<file path="src/rtl/fifo_wr_arbiter_if.sv">
// Write-side bundle between N producers, the arbiter and the shared FIFO.
interface fifo_wr_arbiter_if #(
  parameter int N_REQ  = 4,
  parameter int DATA_W = 16,
  parameter int ID_W   = (N_REQ > 1) ? $clog2(N_REQ) : 1
);
  logic [N_REQ-1:0]        req_valid;
  logic [N_REQ*DATA_W-1:0] req_data;
  logic [N_REQ-1:0]        req_ready;
  logic                    fifo_wr_en;
  logic [DATA_W-1:0]       fifo_data_in;
  logic                    fifo_full;
  logic                    fifo_overflow;
  logic                    gnt_valid;
  logic [ID_W-1:0]         gnt_id;
  logic                    err_overflow;

  // Arbiter side
  modport slave (
    input  req_valid, req_data, fifo_full, fifo_overflow,
    output req_ready, fifo_wr_en, fifo_data_in, gnt_valid, gnt_id, err_overflow
  );

  // Producers + FIFO side
  modport master (
    output req_valid, req_data, fifo_full, fifo_overflow,
    input  req_ready, fifo_wr_en, fifo_data_in, gnt_valid, gnt_id, err_overflow
  );
endinterface

</file>
<file path="src/rtl/fifo_wr_arbiter.sv">
// Round-robin write arbiter: N producers share one FIFO write port, with
// bursts of up to MAX_BURST words per grant and zero-latency handshakes.
module fifo_wr_arbiter #(
  parameter int N_REQ     = 4,
  parameter int DATA_W    = 16,
  parameter int MAX_BURST = 4
) (
  input  logic               clk,
  input  logic               rst_n,
  fifo_wr_arbiter_if.slave   bus
);
  localparam int ID_W  = (N_REQ > 1) ? $clog2(N_REQ) : 1;
  localparam int CNT_W = $clog2(MAX_BURST + 1);

  typedef enum logic {IDLE, BURST} state_t;

  state_t             state, state_n;
  logic [ID_W-1:0]    owner, owner_n;
  logic [ID_W-1:0]    rr_ptr, rr_ptr_n;
  logic [CNT_W-1:0]   burst_cnt, burst_cnt_n;
  logic [CNT_W-1:0]   cnt_inc;
  logic               err_q;

  logic               win_found;
  logic [ID_W-1:0]    win_id;
  logic [ID_W-1:0]    idx;
  logic               gnt_v;
  logic [ID_W-1:0]    gnt_i;
  logic               xfer;

  function automatic logic [ID_W-1:0] next_id(input logic [ID_W-1:0] id);
    return (id == ID_W'(N_REQ - 1)) ? '0 : id + 1'b1;
  endfunction

  // Find the first valid producer at or after rr_ptr, wrapping
  always_comb begin
    win_found = 1'b0;
    win_id    = '0;
    idx       = rr_ptr;
    for (int unsigned k = 0; k < N_REQ; k++) begin
      if (!win_found && bus.req_valid[idx]) begin
        win_found = 1'b1;
        win_id    = idx;
      end
      idx = next_id(idx);
    end
  end

  // Current grant, handshake and FIFO write outputs (forced idle in reset)
  always_comb begin
    gnt_v = (state == BURST) || win_found;
    gnt_i = (state == BURST) ? owner : (win_found ? win_id : '0);
    xfer  = gnt_v && bus.req_valid[gnt_i] && !bus.fifo_full;

    bus.req_ready    = '0;
    bus.fifo_wr_en   = 1'b0;
    bus.gnt_valid    = 1'b0;
    bus.gnt_id       = '0;
    bus.fifo_data_in = '0;
    if (rst_n) begin
      bus.gnt_valid  = gnt_v;
      bus.fifo_wr_en = xfer;
      if (xfer) bus.req_ready[gnt_i] = 1'b1;
      if (gnt_v) begin
        bus.gnt_id       = gnt_i;
        bus.fifo_data_in = bus.req_data[gnt_i*DATA_W +: DATA_W];
      end
    end
  end

  // Next-state: start, extend, hold or release a burst
  always_comb begin
    state_n     = state;
    owner_n     = owner;
    rr_ptr_n    = rr_ptr;
    burst_cnt_n = burst_cnt;
    cnt_inc     = burst_cnt + 1'b1;
    case (state)
      IDLE: begin
        if (xfer) begin
          owner_n     = win_id;
          burst_cnt_n = CNT_W'(1);
          if (MAX_BURST == 1) rr_ptr_n = next_id(win_id);
          else                state_n  = BURST;
        end
      end
      BURST: begin
        if (!bus.req_valid[owner]) begin
          state_n  = IDLE;
          rr_ptr_n = next_id(owner);
        end else if (xfer) begin
          burst_cnt_n = cnt_inc;
          if (cnt_inc == CNT_W'(MAX_BURST)) begin
            state_n  = IDLE;
            rr_ptr_n = next_id(owner);
          end
        end
      end
      default: state_n = IDLE;
    endcase
  end

  // Arbitration state registers
  always_ff @(posedge clk or negedge rst_n) begin
    if (!rst_n) begin
      state     <= IDLE;
      owner     <= '0;
      rr_ptr    <= '0;
      burst_cnt <= '0;
    end else begin
      state     <= state_n;
      owner     <= owner_n;
      rr_ptr    <= rr_ptr_n;
      burst_cnt <= burst_cnt_n;
    end
  end

  // Sticky overflow monitor
  always_ff @(posedge clk or negedge rst_n) begin
    if (!rst_n)                 err_q <= 1'b0;
    else if (bus.fifo_overflow) err_q <= 1'b1;
  end

  assign bus.err_overflow = err_q;
endmodule
</file>
<file path="src/flat_wrapper.sv">
// flat-port wrapper written by rule: the top's interface ports become plain ports
module fifo_wr_arbiter_flat 
#(
  parameter int N_REQ     = 4,
  parameter int DATA_W    = 16,
  parameter int MAX_BURST = 4
)
  (clk, rst_n, bus_req_valid, bus_req_data, bus_fifo_full, bus_fifo_overflow, bus_req_ready, bus_fifo_wr_en, bus_fifo_data_in, bus_gnt_valid, bus_gnt_id, bus_err_overflow);
  fifo_wr_arbiter_if #(.N_REQ(N_REQ), .DATA_W(DATA_W)) bus_i ();
  input  logic clk;
  input  logic rst_n;
  input wire logic [$bits(bus_i.req_valid)-1:0] bus_req_valid;
  input wire logic [$bits(bus_i.req_data)-1:0] bus_req_data;
  input wire logic [$bits(bus_i.fifo_full)-1:0] bus_fifo_full;
  input wire logic [$bits(bus_i.fifo_overflow)-1:0] bus_fifo_overflow;
  output wire logic [$bits(bus_i.req_ready)-1:0] bus_req_ready;
  output wire logic [$bits(bus_i.fifo_wr_en)-1:0] bus_fifo_wr_en;
  output wire logic [$bits(bus_i.fifo_data_in)-1:0] bus_fifo_data_in;
  output wire logic [$bits(bus_i.gnt_valid)-1:0] bus_gnt_valid;
  output wire logic [$bits(bus_i.gnt_id)-1:0] bus_gnt_id;
  output wire logic [$bits(bus_i.err_overflow)-1:0] bus_err_overflow;
  assign bus_i.req_valid = bus_req_valid;
  assign bus_i.req_data = bus_req_data;
  assign bus_i.fifo_full = bus_fifo_full;
  assign bus_i.fifo_overflow = bus_fifo_overflow;
  assign bus_req_ready = bus_i.req_ready;
  assign bus_fifo_wr_en = bus_i.fifo_wr_en;
  assign bus_fifo_data_in = bus_i.fifo_data_in;
  assign bus_gnt_valid = bus_i.gnt_valid;
  assign bus_gnt_id = bus_i.gnt_id;
  assign bus_err_overflow = bus_i.err_overflow;
  fifo_wr_arbiter #(.N_REQ(N_REQ), .DATA_W(DATA_W), .MAX_BURST(MAX_BURST)) u_core (.clk(clk), .rst_n(rst_n), .bus(bus_i));
endmodule
</file>
<file path="config.mk">
export PLATFORM = asap7
export DESIGN_NAME = fifo_wr_arbiter_flat
export DESIGN_NICKNAME = d
export VERILOG_FILES = /design/src/rtl/fifo_wr_arbiter_if.sv /design/src/rtl/fifo_wr_arbiter.sv /design/src/flat_wrapper.sv
export SDC_FILE = /design/constraint.sdc
export NUM_CORES = 1
export LEC_CHECK = 0
export ABC_AREA = 1
export BUFFER_PORTS_ARGS = -buffer_cell BUFx2_ASAP7_75t_R
export CAP_MARGIN = 20
export CORE_MARGIN = 3
export CORE_UTILIZATION = 40
export CORNER = BC
export CTS_BUF_LIST = BUFx8_ASAP7_75t_R BUFx16f_ASAP7_75t_R
export CTS_CLUSTER_DIAMETER = 20
export DETAILED_ROUTE_END_ITERATION = 16
export GPL_TIMING_DRIVEN = 0
export PLACE_DENSITY = 0.71
export SLEW_MARGIN = 0
export SYNTH_ARGS = -nofsm -noshare
export SYNTH_HDL_FRONTEND = slang
export SYNTH_SLANG_ARGS = --single-unit
export TNS_END_PERCENT = 5
</file>
<file path="constraint.sdc">
# times in ps, capacitances in fF
create_clock -name clk -period 405 [get_ports clk]
set_input_delay 40.5 -clock clk [delete_from_list [all_inputs] [get_ports clk]]
set_output_delay 40.5 -clock clk [all_outputs]
set_load 0.5 [all_outputs]
</file>
# After elaboration in Yosys (flattened, before gate mapping)
# Cells that the tools add are included.
# totals
reg_bits	9
output_inout_bits	25
inputBits	72
elab_cells	91
# op_classes
shifts	1
muxes	48
order_cmp	7
reduce_logical	14
bitwise	1
add_sub_neg	5
eq_ne	10
# op_table
cell	count
64-bit by 7-bit indexed part select with 16-bit output	1
16-bit two-way mux	2
2-bit two-way mux	15
2-bit by 3-bit < comparator with 1-bit output (second input constant)	6
1-bit two-way mux	17
1-bit binary-select mux with 2-bit select	6
3-bit two-way mux	3
2-bit by 1-bit adder with 2-bit output (second input constant)	4
2-bit equality test (second input constant)	4
4-bit two-way mux	2
1-bit logical AND	6
2-bit inequality test (second input constant)	3
3-bit case mux with 2 select lines	1
3-bit AND reduction	2
1-bit logical NOT	4
2-bit by 1-bit inequality test with 1-bit output (second input constant)	2
3-bit by 1-bit adder with 3-bit output (second input constant)	1
3-bit equality test (second input constant)	1
1-bit demux with 2-bit select	1
2-bit by 1-bit greater-or-equal comparator with 1-bit output (second input constant)	1
1-bit case mux with 2 select lines	1
2-bit AND reduction	1
1-bit logical OR	1
1-bit NOT	1

# Longest topological paths before layout
# Gate-level depths: netlist of the first run.
# depth
word_depth	21
ltp_mapped	16
depth_no_buf	14

# Worst setup path before layout of the first run
# OpenSTA, ideal clock, no wires.
# synth_path
path_kind	reg-to-output
start	register u_core.rr_ptr[0]
end	output port bus_fifo_data_in[11]
required_ps	364.5
setup_slack_ps	94.7
stages_incl_launch_ff	15
arrival_time_ps	269.8
path_cell_list	DFFASRHQNx1 -> BUFx6f -> BUFx12f -> XNOR2x1 -> NAND2x1 -> NAND2x1 -> AOI21x1 -> NAND2x1 -> AOI21x1 -> NOR2x2 -> INVx4 -> NOR2x2 -> BUFx4f -> AO22x1 -> OA21x2
# synth_between
elab_chain_len	17
word_cells_on_any_way	37
# synth_rtl
item	line	text
start, declared	fifo_wr_arbiter.sv:19	logic [ID_W-1:0] rr_ptr, rr_ptr_n;
start signal, assigned	fifo_wr_arbiter.sv:113	rr_ptr <= rr_ptr_n;
parallel branches: the longest is 15 deep, another holds 2-bit by 1-bit adder with 2-bit output	-	
16-bit two-way mux *	fifo_wr_arbiter.sv:64	if (gnt_v) begin
16-bit two-way mux *	fifo_wr_arbiter.sv:60	if (rst_n) begin
end, declared	flat_wrapper.sv:18	output wire logic [$bits(bus_i.fifo_data_in)-1:0] bus_fifo_data_in;
# Mark *: on every way between the ends. The select of a mux whose other input is x is not followed.

# Final worst setup path of the first run
# layout_path
start	register u_core.rr_ptr[0]
end	output port bus_fifo_data_in[8]
# Same word-level chain as after synthesis.

==> impl_metrics.toml, run 1 <==
[clock_network]
clk_latency_ps = 32
cts_buffers = 3
postCtsSetupRepairBufs = 0
cts.hold.buffers_added = 0
cts-root-buf = "BUFx8"
ctsResizeCount = 0
path_clk_slew_ps = 8
htree_levels = 1
cts_tree = "built"
cts_sinks = 9
cts_max_path_buffers = 2

[global_route]
grt_max_degree = 15
grt_pass1_vias = 2197
gr-total-overflow = 0
grt_util_all_layers = 0.0535
grt_pass1_wl_mm = 1.32

[yosys]
avgSynthCellArea_sq_um = 0.113
ys_seq_elements = 9
synthesis.yosys.warnings = 1
synth.distinct_cells = 26
yosysSeqAreaShare = 0.136
ys.flop_type = "DFFASRHQNx1"
synth_area_sq_um = 25.0
synthCells = 221
ys_async_sr_fraction = 1.00

[floorplan]
initial_core_util = 0.422
die_h_um = 13.9
dieArea_sq_um = 193
core-area_sq_um = 59.2
die_w_um = 13.9
io_pins = 97
row_count = 28

[sta]
fmaxAchievable_mhz = 2630
post-route-period-util = 0.940
slew_viol_final = 0
clock_skew_ps = 0.715
maxSlewHeadroom = 0.817
hold_viol = 0
rsz0062_at_grt = "false"
fin_crit_ps = 381
tns_ps = 0
max_slew.worst_pin.slew_ps = 58.7
finalSetupViolCount = 0

[detailed_routing]
ant_nets = 0
firstDrtPassIters = 4
wire_per_inst_um = 2.28
drt_iter0_markers = 57
wl_um = 877
via_per_inst = 6.21
num_vias = 2389
route.detailed.drc = 0

[setup_path]
critical_path.startpoint_type = "flop"
critical_path_class = "flop to primary output"
crit_start = "u_core.rr_ptr[0]"
rr_startpoint = "u_core.rr_ptr[0]"
end_kind = "primary output"
cp.required_ps = 365
r2r_slack_ps = 101
arrival_ps = 340
crit_fanout = 10

[status]
status = "finished, final reports clean"

[placed_design]
gp_congestion = 0.533
port_buffers = 96
dp_hpwl_um = 776

[hold_path]
hold_path.class = "primary input to async pin"

[cells_and_area]
drive_gt1_frac = 0.426
final_common_cell = "BUFx2"
mostFrequentLayoutCells = "100 x BUFx2, 32 x AO22x1, 26 x INVx1, 26 x NAND2x1, 26 x NOR2x1"
seqCellArea_sq_um = 3.41
diodes = 0
nNetsFinal = 402
multi_input_area_sq_um = 19.1
num-fill-cells = 333
synthToLayoutAreaGrowth_pct = 38.2

[job]
cap_violations = 0
[logic make-up after synthesis]
| group | Yosys count | synth area share |
|---|---|---|
| compound gates | 95 | 0.438 |
| simple gates | 75 | 0.304 |
| buf+inv | 38 | 0.0985 |
| flops | 9 | 0.136 |
| xor+xnor | 3 | 0.0204 |
| other cells | 1 | 0.00175 |
[state kept, by name, summed over array words and instances (netlist names)]
signal	cells
u_core.burst_cnt	3
u_core.bus.err_overflow	1
u_core.owner	2
u_core.rr_ptr	2
u_core.state	1
[path summary, 6_finish.rpt]
kind,to,cells after the start
worst max-delay path,bus_fifo_data_in[8],14
worst min-delay path,u_core.state,1
worst max register to register,u_core.owner[1],15
worst min register to register,u_core.bus.err_overflow,2
max in group asynchronous,u_core.owner[1],1
min in group clk,u_core.bus.err_overflow,2
[per-layer routing]
layer / vias to the layer above / wire (um) / global-route usage
M7: - / 0 / 0
M6: 0 / 0 / 0
M5: 2 / 38 / 0.0147
M4: 26 / 191 / 0.0463
M3: 153 / 296 / 0.0760
M2: 1240 / 350 / 0.129
M1: 968 / - / -
[Yosys cell counts, types with 3 or more instances]
cell type | instances | area share
OA21x2 | 18 | 0.073
AOI21x1 | 15 | 0.070
NOR3x1 | 3 | 0.019
NAND3x1 | 5 | 0.032
AO22x1 | 32 | 0.17
OAI21x1 | 19 | 0.089
NOR2x1 | 26 | 0.091
INVx1 | 25 | 0.044
BUFx2 | 4 | 0.012
NOR2x2 | 7 | 0.041
AND3x1 | 6 | 0.021
AO21x1 | 11 | 0.038
NAND2x1 | 26 | 0.091
DFFASRHQNx1 | 9 | 0.14
[layout make-up]
cell class              instances  share of cell area
clock inverters                 1             0.00127
multi-input cells             173               0.552
tie cells                       9              0.0114
plain buffers                  10              0.0329
well taps                      56              0.0473
inverters                      28              0.0384
clock buffers                   3              0.0152
flip-flops and latches          9              0.0987
repair buffers                 96               0.203
[critical path: stages (launching register included)]
cell         delay [ps]
DFFASRHQNx1          41
BUFx6f               18
BUFx12f              17
XOR2x1               26
OAI21x1              15
NAND2x1              14
AOI21x1              12
NAND2x1              11
AOI21x1              23
NOR2x2               23
NOR2x1               26
BUFx3                25
AO22x1               21
OA21x2               16
BUFx2                14
[stage by stage]
| step | cell area (sq um) | instances | utilization | hold slack (ps) | worst slack, ps |
|---|---|---|---|---|---|
| after floorplan | 25.4 | 229 | - | 23.6 | 94.7 |
| after detailed placement | 34.0 | 381 | 0.574 | 45.0 | 55.8 |
| after global routing | 34.6 | 385 | 0.584 | 12.9 | 9.87 |
| after CTS | 34.6 | 385 | 0.584 | 11.5 | 25.8 |
| final | 34.6 | 385 | 0.584 | 11.5 | 24.1 |
| after global placement | 34.0 | 381 | 0.574 | 45.1 | 54.3 |
Power of run 1 is not shown: default switching activity piles up to over one toggle a cycle in this logic, so the estimate is an artifact.
==> run 2, diff against run 1 <==
- CORE_MARGIN: 3 -> not set
==> run 2 against run 1 <==
  * Worst setup slack gained 0.083 ps
  * Cell count stayed put
  * Die area fell by 49%
  * Utilization unchanged
  * Register-to-register slack about the same
  * Via count shrank 1.1%
  * Cell area stayed put
  * Sequential share of layout area did not move
  * Non-clock buffer count stayed put
  * Clock skew fell by 0.10 ps
  * Fmax barely moved
==> impl_metrics.toml, run 2 (synthesis gave the netlist of run 1 again) <==
[detailed_routing]
route.detailed.drc = 0
firstDrtPassIters = 2
drt_iter0_markers = 50
wl_um = 679
via_per_inst = 6.14
wire_per_inst_um = 1.76
num_vias = 2362
ant_nets = 0

[sta]
post-route-period-util = 0.940
max_slew.worst_pin.slew_ps = 60.0
tns_ps = 0
fmaxAchievable_mhz = 2630
clock_skew_ps = 0.611
finalSetupViolCount = 0
rsz0062_at_grt = "false"
timing.final.ws_setup_ps = 24.2
fin_hold_ws_ps = 11.3
fin_crit_ps = 381
slew_viol_final = 0
hold_viol = 0
maxSlewHeadroom = 0.813

[setup_path]
rr_startpoint = "u_core.rr_ptr[0]"
cp.depth = 14
worst-path-buf-inv = 4
arrival_ps = 340
r2r_end = "u_core.owner[1]"
crit_fanout = 10
cp.required_ps = 365
cpLargestDelayFamily = "compound AO/OA/AOI/OAI gates"
critical_path_class = "flop to primary output"
crit_chain = "BUFx6f -> BUFx12f -> XOR2x1 -> OAI21x1 -> NAND2x1 -> AOI21x1 -> NAND2x1 -> AOI21x1 -> NOR2x2 -> NOR2x1 -> BUFx3 -> AO22x1 -> OA21x2 -> BUFx2"
slowest_delay_ps = 42
ff2ff_path_depth = 15
end_kind = "primary output"
critical_path.startpoint_type = "flop"
critPathSlowestCell = "DFFASRHQNx1"
r2r_slack_ps = 101

[clock_network]
cts.hold.buffers_added = 0
clk_latency_ps = 32
path_clk_slew_ps = 8
ctsResizeCount = 0
postCtsSetupRepairBufs = 0
cts-root-buf = "BUFx8"
cts_sinks = 9
cts_tree = "built"
cts_max_path_buffers = 2
htree_levels = 1
cts_buffers = 3

[global_route]
m4_usage = 0.0360
grt_pass1_wl_mm = 1.08
gr-total-overflow = 0
grt_pass1_vias = 2203
use_m2 = 0.207
use_m3 = 0.152
grt_max_degree = 15
grt_busiest_layer = "M2"
grt_util_all_layers = 0.0840

[cells_and_area]
nNetsFinal = 402
reg_top3 = "u_core.burst_cnt: 3 flops, u_core.owner: 2 flops, u_core.rr_ptr: 2 flops"
seqCellArea_sq_um = 3.41
drive_gt1_frac = 0.426
largest_reg_flops = 3
mostFrequentLayoutCells = "100 x BUFx2, 32 x AO22x1, 26 x INVx1, 26 x NAND2x1, 26 x NOR2x1"
stdcell_count = 385
largest-register = "u_core.burst_cnt"
num-fill-cells = 353
final_common_cell = "BUFx2"
diodes = 0
synthToLayoutAreaGrowth_pct = 38.2
multi_input_area_sq_um = 19.1

[floorplan]
io_pins = 97
row_count = 28
die_h_um = 9.91
initial_core_util = 0.422
core-area_sq_um = 59.2
die_w_um = 9.91
dieArea_sq_um = 98.1

[placed_design]
gp_congestion = 0.537
dp_hpwl_um = 578
port_buffers = 96
dp_slack_ps = 53.5
dp.cells = 381

[status]
status = "finished, final reports clean"

[job]
cap_violations = 0

[hold_path]
hold_path.class = "primary input to async pin"
run 2: cell counts in the layout (fill, tap and decap cells not counted):
No cell type changed its count.
run 2: layout make-up:
class	instances	area share
multi-input combinational	173	0.552
timing repair buffer	96	0.203
sequential	9	0.0987
tap	56	0.0473
inverter	28	0.0384
buffer	10	0.0329
clock buffer	3	0.0152
tie	9	0.0114
clock inverter	1	0.00127
run 2: worst max path at each step:
stage	startpoint	end	slack, ps
2_1_floorplan	u_core.rr_ptr[0]	bus_fifo_data_in[11]	95
3_3_place_gp	bus_req_valid[1]	bus_fifo_data_in[2]	56
3_5_place_dp	bus_req_valid[1]	bus_fifo_data_in[3]	54
4_1_cts	u_core.rr_ptr[0]	bus_fifo_data_in[3]	24
5_1_grt	u_core.rr_ptr[0]	bus_fifo_data_in[2]	10
6_report	u_core.rr_ptr[0]	bus_fifo_data_in[3]	24
run 2: metal layers:
layer / up-vias / part of all wire / routed length [um]
M1: 968 / - / -
M2: 1198 / 0.39 / 267
M3: 173 / 0.41 / 276
M4: 23 / 0.17 / 117
M5: 0 / 0.025 / 17
M6: 0 / 0 / 0
M7: - / 0 / 0
run 2: stage by stage:
stage / util / instance area, sq um
2_1_floorplan: - / 25.4
3_3_place_gp: 0.574 / 34.0
3_5_place_dp: 0.574 / 34.0
4_1_cts: 0.584 / 34.6
5_1_grt: 0.584 / 34.6
6_report: 0.584 / 34.6
Power of run 2 is left out for the same reason.
==> run 3, diff against run 2 <==
==> constraint.sdc (replaced) <==
# times in ps, capacitances in fF
create_clock -name clk -period 405 [get_ports clk]
set_input_delay 20.25 -clock clk [delete_from_list [all_inputs] [get_ports clk]]
set_output_delay 20.25 -clock clk [all_outputs]
set_load 0.5 [all_outputs]
==> run 3 against run 2 <==
  * First-iteration DRC count fell by 4.0%
  * Global-route usage unchanged
  * Register-to-register slack barely moved
  * Cell area is 0.21% higher
  * Sequential cell count is the same
  * Utilization is 0.12 points higher
  * Critical path depth rose by 1
==> impl_metrics.toml, run 3 (synthesis gave the netlist of run 1 again) <==
[floorplan]
die_h_um = 9.91
row_count = 28
dieArea_sq_um = 98.1
core-area_sq_um = 59.2
initial_core_util = 0.422
io_pins = 97
die_w_um = 9.91

[global_route]
grt_util_all_layers = 0.0840
grt_max_degree = 15
grt_pass1_vias = 2210
gr-total-overflow = 0
grt_pass1_wl_mm = 1.08

[setup_path]
critPathSlowestCell = "DFFASRHQNx1"
slowest_delay_ps = 42
crit_fanout = 10
critical_path_class = "flop to primary output"
worst-path-buf-inv = 5
cp.required_ps = 385
cp_common_cell = "NAND2x1"
crit_chain = "BUFx6f -> BUFx12f -> XNOR2x1 -> NAND2x1 -> NAND2x1 -> AOI21x1 -> NAND2x1 -> AOI21x1 -> NOR2x2 -> INVx4 -> NOR2x2 -> BUFx4f -> AO22x1 -> OA21x2 -> BUFx2"
critical_path.startpoint_type = "flop"
arrival_ps = 341
end_kind = "primary output"
cpLargestDelayFamily = "buffers and inverters"

[sta]
timing.final.ws_setup_ps = 43.3
slew_viol_final = 0
fmaxAchievable_mhz = 2760
hold_viol = 0
fin_crit_ps = 362
post-route-period-util = 0.893
finalSetupViolCount = 0
max_slew.worst_pin.slew_ps = 60.0
tns_ps = 0
maxSlewHeadroom = 0.812
rsz0062_at_grt = "false"
clock_skew_ps = 0.611

[cells_and_area]
post-route-cell-area_sq_um = 34.6
synthToLayoutAreaGrowth_pct = 38.5
reg_top3 = "u_core.burst_cnt: 3 flops, u_core.owner: 2 flops, u_core.rr_ptr: 2 flops"
stdcell_count = 386
largest_reg_flops = 3
mostFrequentLayoutCells = "101 x BUFx2, 32 x AO22x1, 26 x INVx1, 26 x NAND2x1, 26 x NOR2x1"
diodes = 0
largest-register = "u_core.burst_cnt"
final_common_cell = "BUFx2"
nNetsFinal = 403
num-fill-cells = 353
drive_gt1_frac = 0.427

[placed_design]
port_buffers = 96
dp_slack_ps = 77.9
gp_congestion = 0.537
placed_area_sq_um = 34.0
dp.cells = 381
dp_hpwl_um = 578

[clock_network]
ctsResizeCount = 0
cts-root-buf = "BUFx8"
cts_tree = "built"
path_clk_slew_ps = 8
clk_latency_ps = 32
cts_sinks = 9
cts_buffers = 3
cts_max_path_buffers = 2
htree_levels = 1

[detailed_routing]
via_per_inst = 6.19
wire_per_inst_um = 1.75
wl_um = 677
wl_m2_um = 266
routed-wl-m4_um = 116
drt_iter0_markers = 48
firstDrtPassIters = 2
wl_m3_um = 276
num_vias = 2391
route.detailed.drc = 0
ant_nets = 0

[status]
status = "finished, final reports clean"

[job]
cap_violations = 0

[hold_path]
hold_path.class = "primary input to async pin"
run 3: cell count changes in the layout (fill, tap and decap cells not counted):
cell | previous run | this run
BUFx2 | 100 | 101
run 3: stage by stage:
stage	hold WS, ps	util
after CTS	2.74	0.585
final	2.40	0.585
after floorplan	3.35	-
after global routing	2.80	0.585
after detailed placement	24.9	0.574
after global placement	24.8	0.574
run 3: per-layer routing:
metal	part of all wire	track usage	vias up
M7	0	0	-
M6	0	0	0
M5	0.025	0.0138	0
M4	0.17	0.0368	23
M3	0.41	0.152	166
M2	0.39	0.207	1232
M1	-	-	970
run 3: layout make-up:
cell class | instances | area [sq um] | share of cell area
multi-input cells | 173 | 19.1 | 0.551
repair buffers | 97 | 7.07 | 0.204
flip-flops and latches | 9 | 3.41 | 0.0985
well taps | 56 | 1.63 | 0.0472
inverters | 28 | 1.33 | 0.0383
plain buffers | 10 | 1.14 | 0.0328
clock buffers | 3 | 0.525 | 0.0152
tie cells | 9 | 0.394 | 0.0114
clock inverters | 1 | 0.0437 | 0.00126
run 3: path summary, 6_finish.rpt:
| kind | from | end | slack (ps) | depth (start not counted) |
|---|---|---|---|---|
| worst min register to register | u_core.bus.err_overflow | u_core.bus.err_overflow | 49 | 2 |
| max in group asynchronous | rst_n | u_core.owner[1] | 393 | 2 |
| worst max register to register | u_core.rr_ptr[0] | u_core.owner[1] | 101 | 15 |
| worst max-delay path | u_core.rr_ptr[0] | bus_fifo_data_in[3] | 43 | 15 |
| min in group clk | bus_fifo_overflow | u_core.bus.err_overflow | 3 | 2 |
| worst min-delay path | rst_n | u_core.bus.err_overflow | 2 | 2 |
run 3: what timing repair did:
item / in CTS / in global routing
setup endpoints to repair: 0 / 0
hold buffers: 1 / 0
setup buffers: 0 / 0
endpoints found under the hold margin: 9 / 0
Power of run 3 is left out for the same reason.
